### src/rtl/add_issue_ctrl.sv
// add_issue_ctrl: operand FIFO feeding a serial adder with one op in flight; optional WAIT timeout under ADD_ISSUE_TIMEOUT_EN
module add_issue_ctrl #(
  parameter int FIFO_DEPTH = 4,
  parameter int TIMEOUT_CYC = 15
) (
  input  logic       clk,
  input  logic       rst,
  input  logic       in_valid,
  output logic       in_ready,
  input  logic [7:0] in_a,
  input  logic [7:0] in_b,
  output logic       add_start,
  output logic [7:0] add_a,
  output logic [7:0] add_b,
  input  logic [7:0] add_c,
  input  logic       add_done,
  output logic       res_valid,
  input  logic       res_ready,
  output logic [7:0] res_data,
  output logic       busy
`ifdef ADD_ISSUE_TIMEOUT_EN
  ,
  output logic       timeout_err
`endif
);
  localparam int AW = $clog2(FIFO_DEPTH);
  typedef enum logic [1:0] {IDLE, START, WAIT, GAP} state_t;
  state_t state, state_n;
  logic [7:0] mem_a [FIFO_DEPTH];
  logic [7:0] mem_b [FIFO_DEPTH];
  logic [AW-1:0] wr_ptr, rd_ptr;
  logic [AW:0] count;
  logic full, empty, push, pop, tmo;
  assign full = count == (AW+1)'(FIFO_DEPTH);
  assign empty = count == '0;
  assign in_ready = !full;
  assign push = in_valid && !full;
  assign pop = state == START;
  assign add_start = state == START;
  assign busy = state != IDLE;
`ifdef ADD_ISSUE_TIMEOUT_EN
  localparam int TW = $clog2(TIMEOUT_CYC + 1);
  logic [TW-1:0] tcnt;
  assign tmo = state == WAIT && !add_done && tcnt == TW'(TIMEOUT_CYC - 1);
  // WAIT cycle counter and sticky timeout flag
  always_ff @(posedge clk) begin
    if (rst) begin
      tcnt <= '0;
      timeout_err <= 1'b0;
    end else begin
      tcnt <= (state == WAIT) ? tcnt + 1'b1 : '0;
      if (tmo) timeout_err <= 1'b1;
    end
  end
`else
  assign tmo = 1'b0;
`endif
  // operand storage; contents need no reset since count gates every read
  always_ff @(posedge clk) begin
    if (push) begin
      mem_a[wr_ptr] <= in_a;
      mem_b[wr_ptr] <= in_b;
    end
  end
  // FIFO pointers and occupancy; pointers wrap naturally at power-of-two depth
  always_ff @(posedge clk) begin
    if (rst) begin
      wr_ptr <= '0;
      rd_ptr <= '0;
      count <= '0;
    end else begin
      if (push) wr_ptr <= wr_ptr + 1'b1;
      if (pop) rd_ptr <= rd_ptr + 1'b1;
      if (push && !pop) count <= count + 1'b1;
      else if (pop && !push) count <= count - 1'b1;
    end
  end
  // state register
  always_ff @(posedge clk) begin
    if (rst) state <= IDLE;
    else state <= state_n;
  end
  // next state: issue only when no result is waiting to be consumed
  always_comb begin
    state_n = state;
    unique case (state)
      IDLE: state_n = (!empty && !res_valid) ? START : IDLE;
      START: state_n = WAIT;
      WAIT: state_n = (add_done || tmo) ? GAP : WAIT;
      default: state_n = IDLE;
    endcase
  end
  // operand latch on issue and result capture/handshake
  always_ff @(posedge clk) begin
    if (rst) begin
      add_a <= '0;
      add_b <= '0;
      res_valid <= 1'b0;
      res_data <= '0;
    end else begin
      if (state == IDLE && state_n == START) begin
        add_a <= mem_a[rd_ptr];
        add_b <= mem_b[rd_ptr];
      end
      if (state == WAIT && add_done) begin
        res_data <= add_c;
        res_valid <= 1'b1;
      end else if (tmo) begin
        res_data <= 8'hFF;
        res_valid <= 1'b1;
      end else if (res_ready) begin
        res_valid <= 1'b0;
      end
    end
  end
endmodule
### config.mk
export PLATFORM = asap7
export DESIGN_NAME = add_issue_ctrl
export DESIGN_NICKNAME = d
export VERILOG_FILES = /design/src/rtl/add_issue_ctrl.sv
export SDC_FILE = /design/constraint.sdc
export NUM_CORES = 1
export LEC_CHECK = 0
export ABC_AREA = 1
export BUFFER_PORTS_ARGS = -buffer_cell BUFx2_ASAP7_75t_R
export CAP_MARGIN = 20
export CORE_MARGIN = 2.5
export CORE_UTILIZATION = 35
export CORNER = TC
export CTS_CLUSTER_DIAMETER = 40
export DETAILED_ROUTE_END_ITERATION = 6
export PLACE_DENSITY = 0.67
export SLEW_MARGIN = 25
export SYNTH_ARGS = -nofsm -noshare
export SYNTH_HDL_FRONTEND = slang
export SYNTH_SLANG_ARGS = --single-unit
export TNS_END_PERCENT = 20
### constraint.sdc
# times in ps, capacitances in fF
create_clock -name clk -period 210 [get_ports clk]
set_input_delay 31.5 -clock clk [delete_from_list [all_inputs] [get_ports clk]]
set_output_delay 31.5 -clock clk [all_outputs]
set_load 3 [all_outputs]
==> flow_metrics.py, run 1 <==
metrics = {
    "power_and_ir_drop": {
        "clock_power_share": 0.124,
        "power_frac_comb": 0.460,
        "p_seq_frac": 0.416,
        "power.leakage_uw": 0.0693,
        "swShare": 0.326,
        "power.switching_uw": 866,
        "power.density_nw_per_um2": 35000,
        "internal-power_uw": 1790,
        "ir_drop_uv": 8140,
    },
    "place": {
        "place_area_um2": 69.6,
        "port_buffers": 56,
        "dp.cells": 624,
        "gp_congestion": 0.528,
        "dpl.hpwl_um": 891,
    },
    "timing": {
        "fin_crit_sh": 1.15,
        "finalSetupTns_ps": -1601,
        "setup_viol": 87,
        "relSlewSlack": 0.826,
        "rsz0062_at_grt": "yes",
        "fin_skew_ps": 3.96,
        "fin_hold_ws_ps": 4.21,
        "tightest_slew_ps": 55.7,
        "fin_crit_ps": 242,
        "setup_ws_ps": -32.1,
        "fmax_mhz": 4130,
        "hold_viol": 0,
        "drv_slew": 0,
    },
    "clock_tree": {
        "clock_path_buffers": 2,
        "clock-sinks": 98,
        "htreeDepth": 3,
        "clkSlewWorstSetupHoldPaths_ps": 27,
        "cts_buffers": 9,
        "cts_tree": "built",
        "clk_latency_ps": 64,
        "cts_root_buf": "BUFx4",
    },
    "logic_synthesis": {
        "syn_nets": 493,
        "synth-seq-cells": 98,
        "avgSynthCellArea_um2": 0.132,
        "syn-cell-area_um2": 61.5,
        "synth_warnings": 1,
        "synthCells": 464,
        "synth-seq-area-share": 0.465,
        "synth_cell_type_count": 23,
    },
    "outcome": {
        "status": "finished, violations left",
        "violations": "setup timing",
    },
    "route": {
        "wl_m3_um": 603,
        "drc": 0,
        "via_per_inst": 6.21,
        "wl_per_cell_um": 1.88,
        "wirelength_m2_um": 572,
        "drtIter0Drc": 85,
        "firstDrtPassIters": 2,
        "drt-total-wl_mm": 1.29,
        "ant_nets": 0,
        "vias": 4251,
        "route.m4.wl_um": 81,
    },
    "critical_path": {
        "crit_arrival_ps": 295,
        "worstSetupEndpointType": "register",
        "crit_fanout": 8,
        "start_kind": "register",
        "path_class": "reg2reg",
        "crit_required_ps": 263,
    },
    "grt": {
        "grt_pass1_wl_mm": 2.06,
        "grt_pass1_vias": 4001,
        "use_m3": 0.0902,
        "use_m4": 0.0109,
        "overflow": 0,
        "grtUsageTotal": 0.0470,
        "grt.busiest_layer": "M2",
        "grt_max_degree": 34,
        "grt_use_m2": 0.113,
    },
    "finish": {
        "final_cell_area_um2": 75.9,
        "instances_no_fill": 685,
        "n_antenna_cell": 0,
        "fill_cells": 825,
        "synthToLayoutAreaGrowth_pct": 23.5,
        "layout-drive-gt1-share": 0.428,
        "nets": 613,
        "final_util": 0.444,
    },
    "min_path": {
        "hold_path_class": "in2reg",
    },
    "die": {
        "io_pins": 57,
        "core_area_um2": 171,
        "rows": 48,
        "die-area_um2": 333,
        "dieHeight_um": 18.3,
        "die_w_um": 18.3,
        "initial_core_util": 0.360,
    },
    "flow_run": {
        "maxCapViolations": 0,
    },
}
power groups by stage:
stage,Sequential [uW],Combinational (uW),Clock [uW]
4_1_cts,1100,1210,336
5_1_grt,1120,1280,353
2_1_floorplan,1120,918,0
3_3_place_gp,1130,1110,0
3_5_place_dp,1130,1120,0
6_report,1100,1220,330
sequential cells by signal, indices dropped and copies added (netlist names):
signal     flops
mem_a         32
state          2
count          3
res_data       8
add_a          8
mem_b         32
add_b          8
wr_ptr         2
res_valid      1
rd_ptr         2
logic make-up (layout without fill, tap and decap cells):
| family | count (synthesis) | in the layout | synth area share |
|---|---|---|---|
| compound gates | 176 | 176 | 0.281 |
| flops | 98 | 98 | 0.465 |
| simple gates | 124 | 124 | 0.180 |
| xor+xnor | 1 | 1 | 0.00261 |
| buf+inv | 65 | 190 | 0.0712 |
worst max-delay path, stage by stage, from the launching register on:
cell	delay (ps)
DFFHQNx1	56
BUFx3	25
NAND2x2	13
OAI21x1	17
OR3x2	49
BUFx6f	31
NAND2x1	14
OA21x2	22
cells in the mapped netlist, drive strengths merged:
cell type / n / area, um2
OR3: 4 / 0.394
AOI211: 2 / 0.350
NOR2: 38 / 3.38
XOR2: 1 / 0.160
NAND2: 58 / 5.19
AND2: 3 / 0.262
DFFHQN: 98 / 28.6
OA21: 70 / 7.14
OR2: 2 / 0.175
OAI21: 20 / 2.33
AO21: 81 / 7.12
AOI21: 3 / 0.350
BUF: 28 / 2.74
AND3: 19 / 1.66
INV: 37 / 1.63
metal layers:
| layer | up-vias | part of all wire |
|---|---|---|
| M3 | 197 | 0.47 |
| M2 | 2249 | 0.44 |
| M5 | 0 | 0.025 |
| M6 | 0 | 0 |
| M7 | - | 0 |
| M1 | 1771 | - |
| M4 | 34 | 0.063 |
cells in the final DEF, fill, tap and decap left out:
cell / synthesis / final
DFFHQNx1: 98 / 98
AOI21x1: 3 / 3
INVx1: 36 / 33
NOR2x2: 1 / 1
XOR2x2: 1 / 1
OR3x1: 1 / 1
BUFx2: 14 / 86
OR2x2: 2 / 2
OA21x2: 70 / 70
AND3x1: 19 / 17
OR3x2: 3 / 3
INVx2: 1 / 4
AO21x1: 79 / 79
AND3x4: 0 / 1
BUFx4f: 1 / 2
BUFx6f: 8 / 15
AND3x2: 0 / 1
NAND2x1: 56 / 47
NOR2x1: 37 / 37
BUFx4: 0 / 9
AO21x2: 2 / 2
BUFx3: 5 / 37
NAND2x2: 2 / 11
AND2x2: 3 / 3
AOI211x1: 2 / 2
OAI21x1: 20 / 20
BUFx10: 0 / 4
stage by stage:
stage                     setup slack (ps)  power (uW)
final                                -32.1        2660
after global routing                 -39.0        2750
after CTS                            -33.0        2650
after detailed placement             -23.7        2250
after global placement               -21.2        2240
after floorplan                      -28.0        2040
final timing paths:
check / cells past startpoint / slack [ps] / endpoint / from
worst min-delay path: 3 / 4 / res_data[0]$_SDFFE_PP0P_ / add_c[0]
worst min register to register: 2 / 64 / mem_b[1][4]$_DFFE_PP_ / mem_b[1][4]$_DFFE_PP_
worst max register to register: 7 / -32 / mem_b[1][6]$_DFFE_PP_ / count[1]$_SDFFE_PP0P_
worst max-delay path: 7 / -32 / mem_b[1][6]$_DFFE_PP_ / count[1]$_SDFFE_PP0P_
timing repair:
action	CTS	global route
setup buffers	12	2
gates resized for setup	17	8
setup endpoints to repair	94	94
cloned	3	0
hold buffers	27	1
pin swaps	17	12
endpoints found under the hold margin	75	1
cell type report:
type / count / area (um2) / area share
Inverter: 37 / 1.68 / 0.0221
Timing Repair Buffer: 137 / 11.8 / 0.155
Sequential cell: 98 / 28.6 / 0.377
Clock buffer: 16 / 1.87 / 0.0246
Tap cell: 96 / 2.80 / 0.0369
Multi-Input combinational cell: 301 / 29.2 / 0.384
Note: power is estimated with default switching activity, not from simulation.
==> inputs of run 2 (changes only) <==
--- a/config.mk
+++ b/config.mk
@@ -8,12 +8,14 @@
 export ABC_AREA = 1
 export BUFFER_PORTS_ARGS = -buffer_cell BUFx2_ASAP7_75t_R
 export CAP_MARGIN = 20
+export CELL_PAD_IN_SITES_DETAIL_PLACEMENT = 1
+export CELL_PAD_IN_SITES_GLOBAL_PLACEMENT = 1
 export CORE_MARGIN = 2.5
 export CORE_UTILIZATION = 35
 export CORNER = TC
 export CTS_CLUSTER_DIAMETER = 40
 export DETAILED_ROUTE_END_ITERATION = 6
-export PLACE_DENSITY = 0.67
+export PLACE_DENSITY = 0.78
 export SLEW_MARGIN = 25
 export SYNTH_ARGS = -nofsm -noshare
 export SYNTH_HDL_FRONTEND = slang
==> run 2 against run 1 <==
  * The flow still finishes with violations (setup timing)
  * Die area unchanged
  * Sequential cell count unchanged
  * Global-route usage increased by 0.28 points
  * Clock power decreased by 18%
  * Sequential share of layout area decreased by 0.26 points
  * Total power decreased by 1.7%
  * First-iteration DRC count decreased by 42%
  * Via count increased by 2.8%
  * Core utilization increased by 0.31 points
  * Maximum frequency increased by 1.0%
  * Routed wire length increased by 6.9%
  * Count of clock-buffer cells in the layout decreased by 5
  * Critical endpoint is now mem_b[1][4]$_DFFE_PP_
  * Largest cell class unchanged
  * Largest power group unchanged
==> flow_metrics.py, run 2 (synthesis gave the netlist of run 1 again) <==
metrics = {
    "outcome": {
        "status": "finished, violations left",
        "violations": "setup timing",
    },
    "power_and_ir_drop": {
        "swShare": 0.336,
        "internal-power_uw": 1730,
        "power.leakage_uw": 0.0705,
        "power.density_nw_per_um2": 34200,
        "ir_drop_uv": 7380,
        "clock_power_share": 0.103,
        "p_seq_frac": 0.425,
        "power.switching_uw": 879,
        "power_frac_comb": 0.472,
    },
    "route": {
        "drtIter0Drc": 49,
        "wl_m3_um": 649,
        "via_per_inst": 6.30,
        "drt-total-wl_mm": 1.38,
        "vias": 4369,
        "ant_nets": 0,
        "wirelength_m2_um": 614,
        "wl_per_cell_um": 1.99,
        "drc": 0,
        "route.m4.wl_um": 77,
        "firstDrtPassIters": 3,
    },
    "timing": {
        "fmax_mhz": 4170,
        "fin_crit_sh": 1.14,
        "setup_viol": 92,
        "fin_crit_ps": 240,
        "finalSetupTns_ps": -1796,
        "rsz0062_at_grt": "yes",
        "tightest_slew_ps": 61.3,
        "drv_slew": 0,
        "fin_skew_ps": 4.15,
        "setup_ws_ps": -29.6,
        "hold_viol": 0,
        "relSlewSlack": 0.808,
    },
    "clock_tree": {
        "cts_root_buf": "BUFx4",
        "clock_path_buffers": 2,
        "htreeDepth": 3,
        "cts_buffers": 9,
        "clock-sinks": 98,
        "cts_tree": "built",
        "clk_latency_ps": 65,
        "clkSlewWorstSetupHoldPaths_ps": 26,
    },
    "critical_path": {
        "path_class": "reg2reg",
        "worstSetupEndpointType": "register",
        "crit_arrival_ps": 293,
        "r2r_start": "count[0]$_SDFFE_PP0P_",
        "cp-endpoint": "mem_b[1][4]$_DFFE_PP_",
        "cp_cell_sequence": "NAND2x2 > OAI21x1 > OR3x2 > BUFx6f > NAND2x1 > OA21x2",
        "crit_fanout": 7,
        "r2r_end": "mem_b[1][4]$_DFFE_PP_",
        "start_kind": "register",
        "ff2ff_setup_slack_ps": -30,
        "crit_required_ps": 264,
        "worst_path_largest_cell_delay_ps": 70,
        "path_buf_inv": 1,
        "critPathLaunch": "count[0]$_SDFFE_PP0P_",
        "worstRegToRegCells": 6,
        "cp_num_cells": 6,
        "crit_family": "simple AND/OR/NAND/NOR gates",
        "cpMaxStageDelayCell": "DFFHQNx1",
    },
    "place": {
        "place_ws_ps": -31.1,
        "gp_congestion": 0.522,
        "dp.cells": 631,
        "port_buffers": 56,
        "dpl.hpwl_um": 972,
    },
    "grt": {
        "grt_max_degree": 34,
        "grt_pass1_vias": 4262,
        "overflow": 0,
        "grt_pass1_wl_mm": 2.19,
        "grtUsageTotal": 0.0498,
    },
    "finish": {
        "largestRegisters": "mem_a (32), mem_b (32)",
        "synthToLayoutAreaGrowth_pct": 24.3,
        "n_antenna_cell": 0,
        "fill_cells": 1111,
        "instances_no_fill": 693,
        "final_cell_mix": "DFFHQNx1, BUFx2, AO21x1",
        "nets": 623,
        "final_common_cell": "DFFHQNx1",
        "layout-drive-gt1-share": 0.430,
    },
    "min_path": {
        "whs_path_depth": 3,
        "hold_path_class": "in2reg",
    },
    "die": {
        "initial_core_util": 0.360,
        "die_w_um": 18.3,
        "die-area_um2": 333,
        "core_area_um2": 171,
        "io_pins": 57,
        "dieHeight_um": 18.3,
        "rows": 48,
    },
    "flow_run": {
        "maxCapViolations": 0,
    },
}
==> run 2: worst min-delay path by stage <==
stage,to,from
after floorplan,count[1]$_SDFFE_PP0P_,rst
after global placement,count[1]$_SDFFE_PP0P_,rst
after detailed placement,count[1]$_SDFFE_PP0P_,rst
after CTS,res_data[0]$_SDFFE_PP0P_,add_c[0]
after global routing,res_data[2]$_SDFFE_PP0P_,add_c[2]
final,res_data[7]$_SDFFE_PP0P_,add_c[7]
==> run 2: worst reg2reg max path, stage by stage, from the launching register on <==
cell      delay (ps)
DFFHQNx1          70
NAND2x2           23
OAI21x1           18
OR3x2             51
BUFx6f            29
NAND2x1           15
OA21x2            22
==> run 2: cell type report <==
class,count,area (um2),share of cell area
Clock buffer,11,1.06,0.0139
Clock inverter,3,0.219,0.00286
Inverter,37,1.68,0.0219
Multi-Input combinational cell,301,29.2,0.382
Sequential cell,98,28.6,0.374
Tap cell,96,2.80,0.0366
Timing Repair Buffer,147,12.9,0.169
==> run 2: power by group through the flow <==
stage | combinational, uW | sequential (uW) | clock (uW)
global placement | 1120 | 1130 | 0
finish | 1230 | 1110 | 269
detailed placement | 1130 | 1130 | 0
global route | 1300 | 1120 | 288
CTS | 1220 | 1110 | 273
floorplan | 918 | 1120 | 0
==> run 2: metrics by stage <==
stage                     power, uW  utilization  instance area [um2]  hold WS, ps
after floorplan                2040            -                 61.5         26.2
after global placement         2250        0.411                 70.2         50.0
after detailed placement       2270        0.411                 70.2         50.3
after CTS                      2600        0.441                 75.3        0.134
after global routing           2710        0.447                 76.4        0.225
final                          2610        0.447                 76.4         4.74
==> run 2: timing repair <==
action,4_1_cts,5_1_grt
resized for setup,25,6
endpoints found under the hold margin,75,6
gates cloned,2,1
setup endpoints to repair,83,97
setup buffers,8,4
hold buffers,27,6
pin swaps,9,10
==> run 2: metal layers <==
metal  up-vias  global-route usage  part of all wire
M5           0              0.0177             0.028
M3         169              0.0953              0.47
M7           -                   0                 0
M4          36             0.00887             0.056
M1        1789                   -                 -
M2        2375               0.120              0.45
M6           0                   0                 0
==> inputs of run 3 (changes only) <==
--- a/config.mk
+++ b/config.mk
@@ -10,11 +10,13 @@
 export CAP_MARGIN = 20
 export CELL_PAD_IN_SITES_DETAIL_PLACEMENT = 1
 export CELL_PAD_IN_SITES_GLOBAL_PLACEMENT = 1
+export CORE_ASPECT_RATIO = 1.5
 export CORE_MARGIN = 2.5
 export CORE_UTILIZATION = 35
 export CORNER = TC
 export CTS_CLUSTER_DIAMETER = 40
 export DETAILED_ROUTE_END_ITERATION = 6
+export MAX_ROUTING_LAYER = M5
 export PLACE_DENSITY = 0.78
 export SLEW_MARGIN = 25
 export SYNTH_ARGS = -nofsm -noshare
==> run 3 against run 2 <==
  * The run still ends with setup timing unresolved
  * Clock power is 33% higher
  * Die area is 0.82% higher
  * Cell count is 2.9% higher
  * Register-to-register slack worse by 12 ps
  * First-iteration DRC count is 33% higher
  * Maximum frequency is 4.7% lower
  * Cell area is 2.1% higher
  * Core utilization is 0.84 points higher
  * Combinational power is 8% higher
  * Critical endpoint is now mem_a[0][3]$_DFFE_PP_
  * Highest routed layer unchanged
==> flow_metrics.py, run 3 (synthesis gave the netlist of run 1 again) <==
metrics = {
    "finish": {
        "nets": 620,
        "largestRegisters": "mem_a (32), mem_b (32)",
        "final_cell_area_um2": 78.0,
        "final_common_cell": "DFFHQNx1",
        "n_antenna_cell": 0,
        "seq_area_um2": 28.6,
        "multiInputGateArea_um2": 29.2,
        "fill_cells": 1116,
        "instances_no_fill": 713,
        "layout-drive-gt1-share": 0.432,
        "final_cell_mix": "DFFHQNx1, BUFx2, AO21x1",
        "synthToLayoutAreaGrowth_pct": 27.0,
    },
    "route": {
        "vias": 4302,
        "drc": 0,
        "drt-total-wl_mm": 1.43,
        "top_layer": "M5",
        "wl_per_cell_um": 2.01,
        "route.m4.wl_um": 79,
        "via_per_inst": 6.03,
        "ant_nets": 0,
        "firstDrtPassIters": 3,
        "wirelength_m2_um": 551,
        "drtIter0Drc": 65,
        "wl_m3_um": 762,
    },
    "die": {
        "die_w_um": 15.8,
        "dieHeight_um": 21.2,
        "rows": 59,
        "io_pins": 57,
        "die-area_um2": 336,
        "core_area_um2": 171,
        "initial_core_util": 0.359,
    },
    "min_path": {
        "hold_path_class": "in2reg",
    },
    "critical_path": {
        "crit_required_ps": 264,
        "start_kind": "register",
        "path_class": "reg2reg",
        "cpMaxStageDelayCell": "DFFHQNx1",
        "cp_cell_sequence": "BUFx3 > NAND2x2 > OAI21x1 > OR3x2 > BUFx12f > NAND2x2 > OA21x2",
        "worstSetupEndpointType": "register",
        "crit_fanout": 19,
        "worst_path_largest_cell_delay_ps": 60,
        "path_common_cell": "NAND2x2",
        "crit_arrival_ps": 305,
    },
    "grt": {
        "grt_max_degree": 34,
        "overflow": 0,
        "grt_pass1_vias": 4373,
        "grtUsageTotal": 0.0657,
        "grt_pass1_wl_mm": 2.21,
    },
    "timing": {
        "hold_viol": 0,
        "drv_slew": 0,
        "fmax_mhz": 3980,
        "tightest_slew_ps": 61.7,
        "setup_ws_ps": -41.3,
        "rsz0062_at_grt": "yes",
        "setup_viol": 87,
        "fin_crit_ps": 251,
        "fin_crit_sh": 1.20,
        "relSlewSlack": 0.807,
        "fin_skew_ps": 4.58,
    },
    "flow_run": {
        "maxCapViolations": 0,
    },
    "power_and_ir_drop": {
        "ir_drop_uv": 15300,
        "internal-power_uw": 1880,
        "p_seq_frac": 0.396,
        "power.leakage_uw": 0.0719,
        "power_frac_comb": 0.476,
        "swShare": 0.328,
        "clock_power_share": 0.128,
        "power.switching_uw": 918,
        "power.density_nw_per_um2": 35800,
    },
    "clock_tree": {
        "clock_path_buffers": 2,
        "clock-sinks": 98,
        "cts_buffers": 9,
        "cts_tree": "built",
        "htreeDepth": 3,
        "clk_latency_ps": 65,
        "clkSlewWorstSetupHoldPaths_ps": 28,
        "cts_root_buf": "BUFx4",
    },
    "outcome": {
        "status": "finished, violations left",
        "violations": "setup timing",
    },
    "place": {
        "gp_congestion": 0.575,
        "port_buffers": 56,
        "place_area_um2": 70.5,
        "dpl.hpwl_mm": 1.00,
        "dp.cells": 650,
    },
}
-- run 3: cell types whose count changed in the layout (fill, tap and decap cells not counted), moves of 2 or more --
cell     change
INVx3        -3
BUFx6f       -5
BUFx10       +2
BUFx12f      +4
BUFx2        -4
-- run 3: layer usage --
metal | GRT usage | up-vias
M7 | - | -
M6 | - | 0
M5 | 0.0145 | 0
M4 | 0.0120 | 32
M3 | 0.112 | 118
M2 | 0.103 | 2368
M1 | - | 1784
-- run 3: final timing paths --
path,to,cells after the start,from,slack (ps)
worst min-delay path,res_data[7]$_SDFFE_PP0P_,3,add_c[7],4
worst max-delay path,mem_a[0][3]$_DFFE_PP_,7,count[1]$_SDFFE_PP0P_,-41
worst max register to register,mem_a[0][3]$_DFFE_PP_,7,count[1]$_SDFFE_PP0P_,-41
worst min register to register,mem_b[2][5]$_DFFE_PP_,2,mem_b[2][5]$_DFFE_PP_,64
-- run 3: final cells by class --
type	instances	share of cell area
timing repair buffer	144	0.168
tap	118	0.0441
multi-input combinational	301	0.374
sequential	98	0.366
inverter	37	0.0213
clock inverter	2	0.00224
clock buffer	13	0.0235
-- run 3: timing repair --
action,4_1_cts,5_1_grt
pin swaps,15,7
resized for setup,31,15
gates cloned,5,0
setup buffers,9,1
hold endpoints to repair,75,6
endpoints found under the setup margin,94,96
hold buffers,27,6
-- run 3: worst max-delay path, delay by kind of cell (launching register included) --
kind | cells | cell delay [ps]
and+or+nand+nor | 3 | 76
buffers and inverters | 2 | 50
DFF | 1 | 60
AOI/OAI and AO/OA | 2 | 39
-- run 3: power groups by stage --
stage	Combinational, uW	Sequential [uW]	Clock (uW)
after floorplan	918	1120	0
after global placement	1120	1130	0
after detailed placement	1140	1130	0
after CTS	1320	1100	361
after global routing	1400	1120	375
final	1330	1110	357
-- run 3: metrics by stage --
| stage | worst slack (ps) | utilization | total power [uW] | hold slack (ps) | setup TNS [ps] |
|---|---|---|---|---|---|
| CTS | -31.9 | 0.449 | 2790 | 0.615 | -1913 |
| finish | -41.3 | 0.456 | 2800 | 4.30 | -1989 |
| floorplan | -28.0 | - | 2040 | 26.2 | -1810 |
| global placement | -27.9 | 0.412 | 2250 | 50.3 | -1601 |
| global route | -48.7 | 0.456 | 2890 | 1.15 | -2747 |
| detailed placement | -32.3 | 0.412 | 2270 | 49.2 | -1994 |
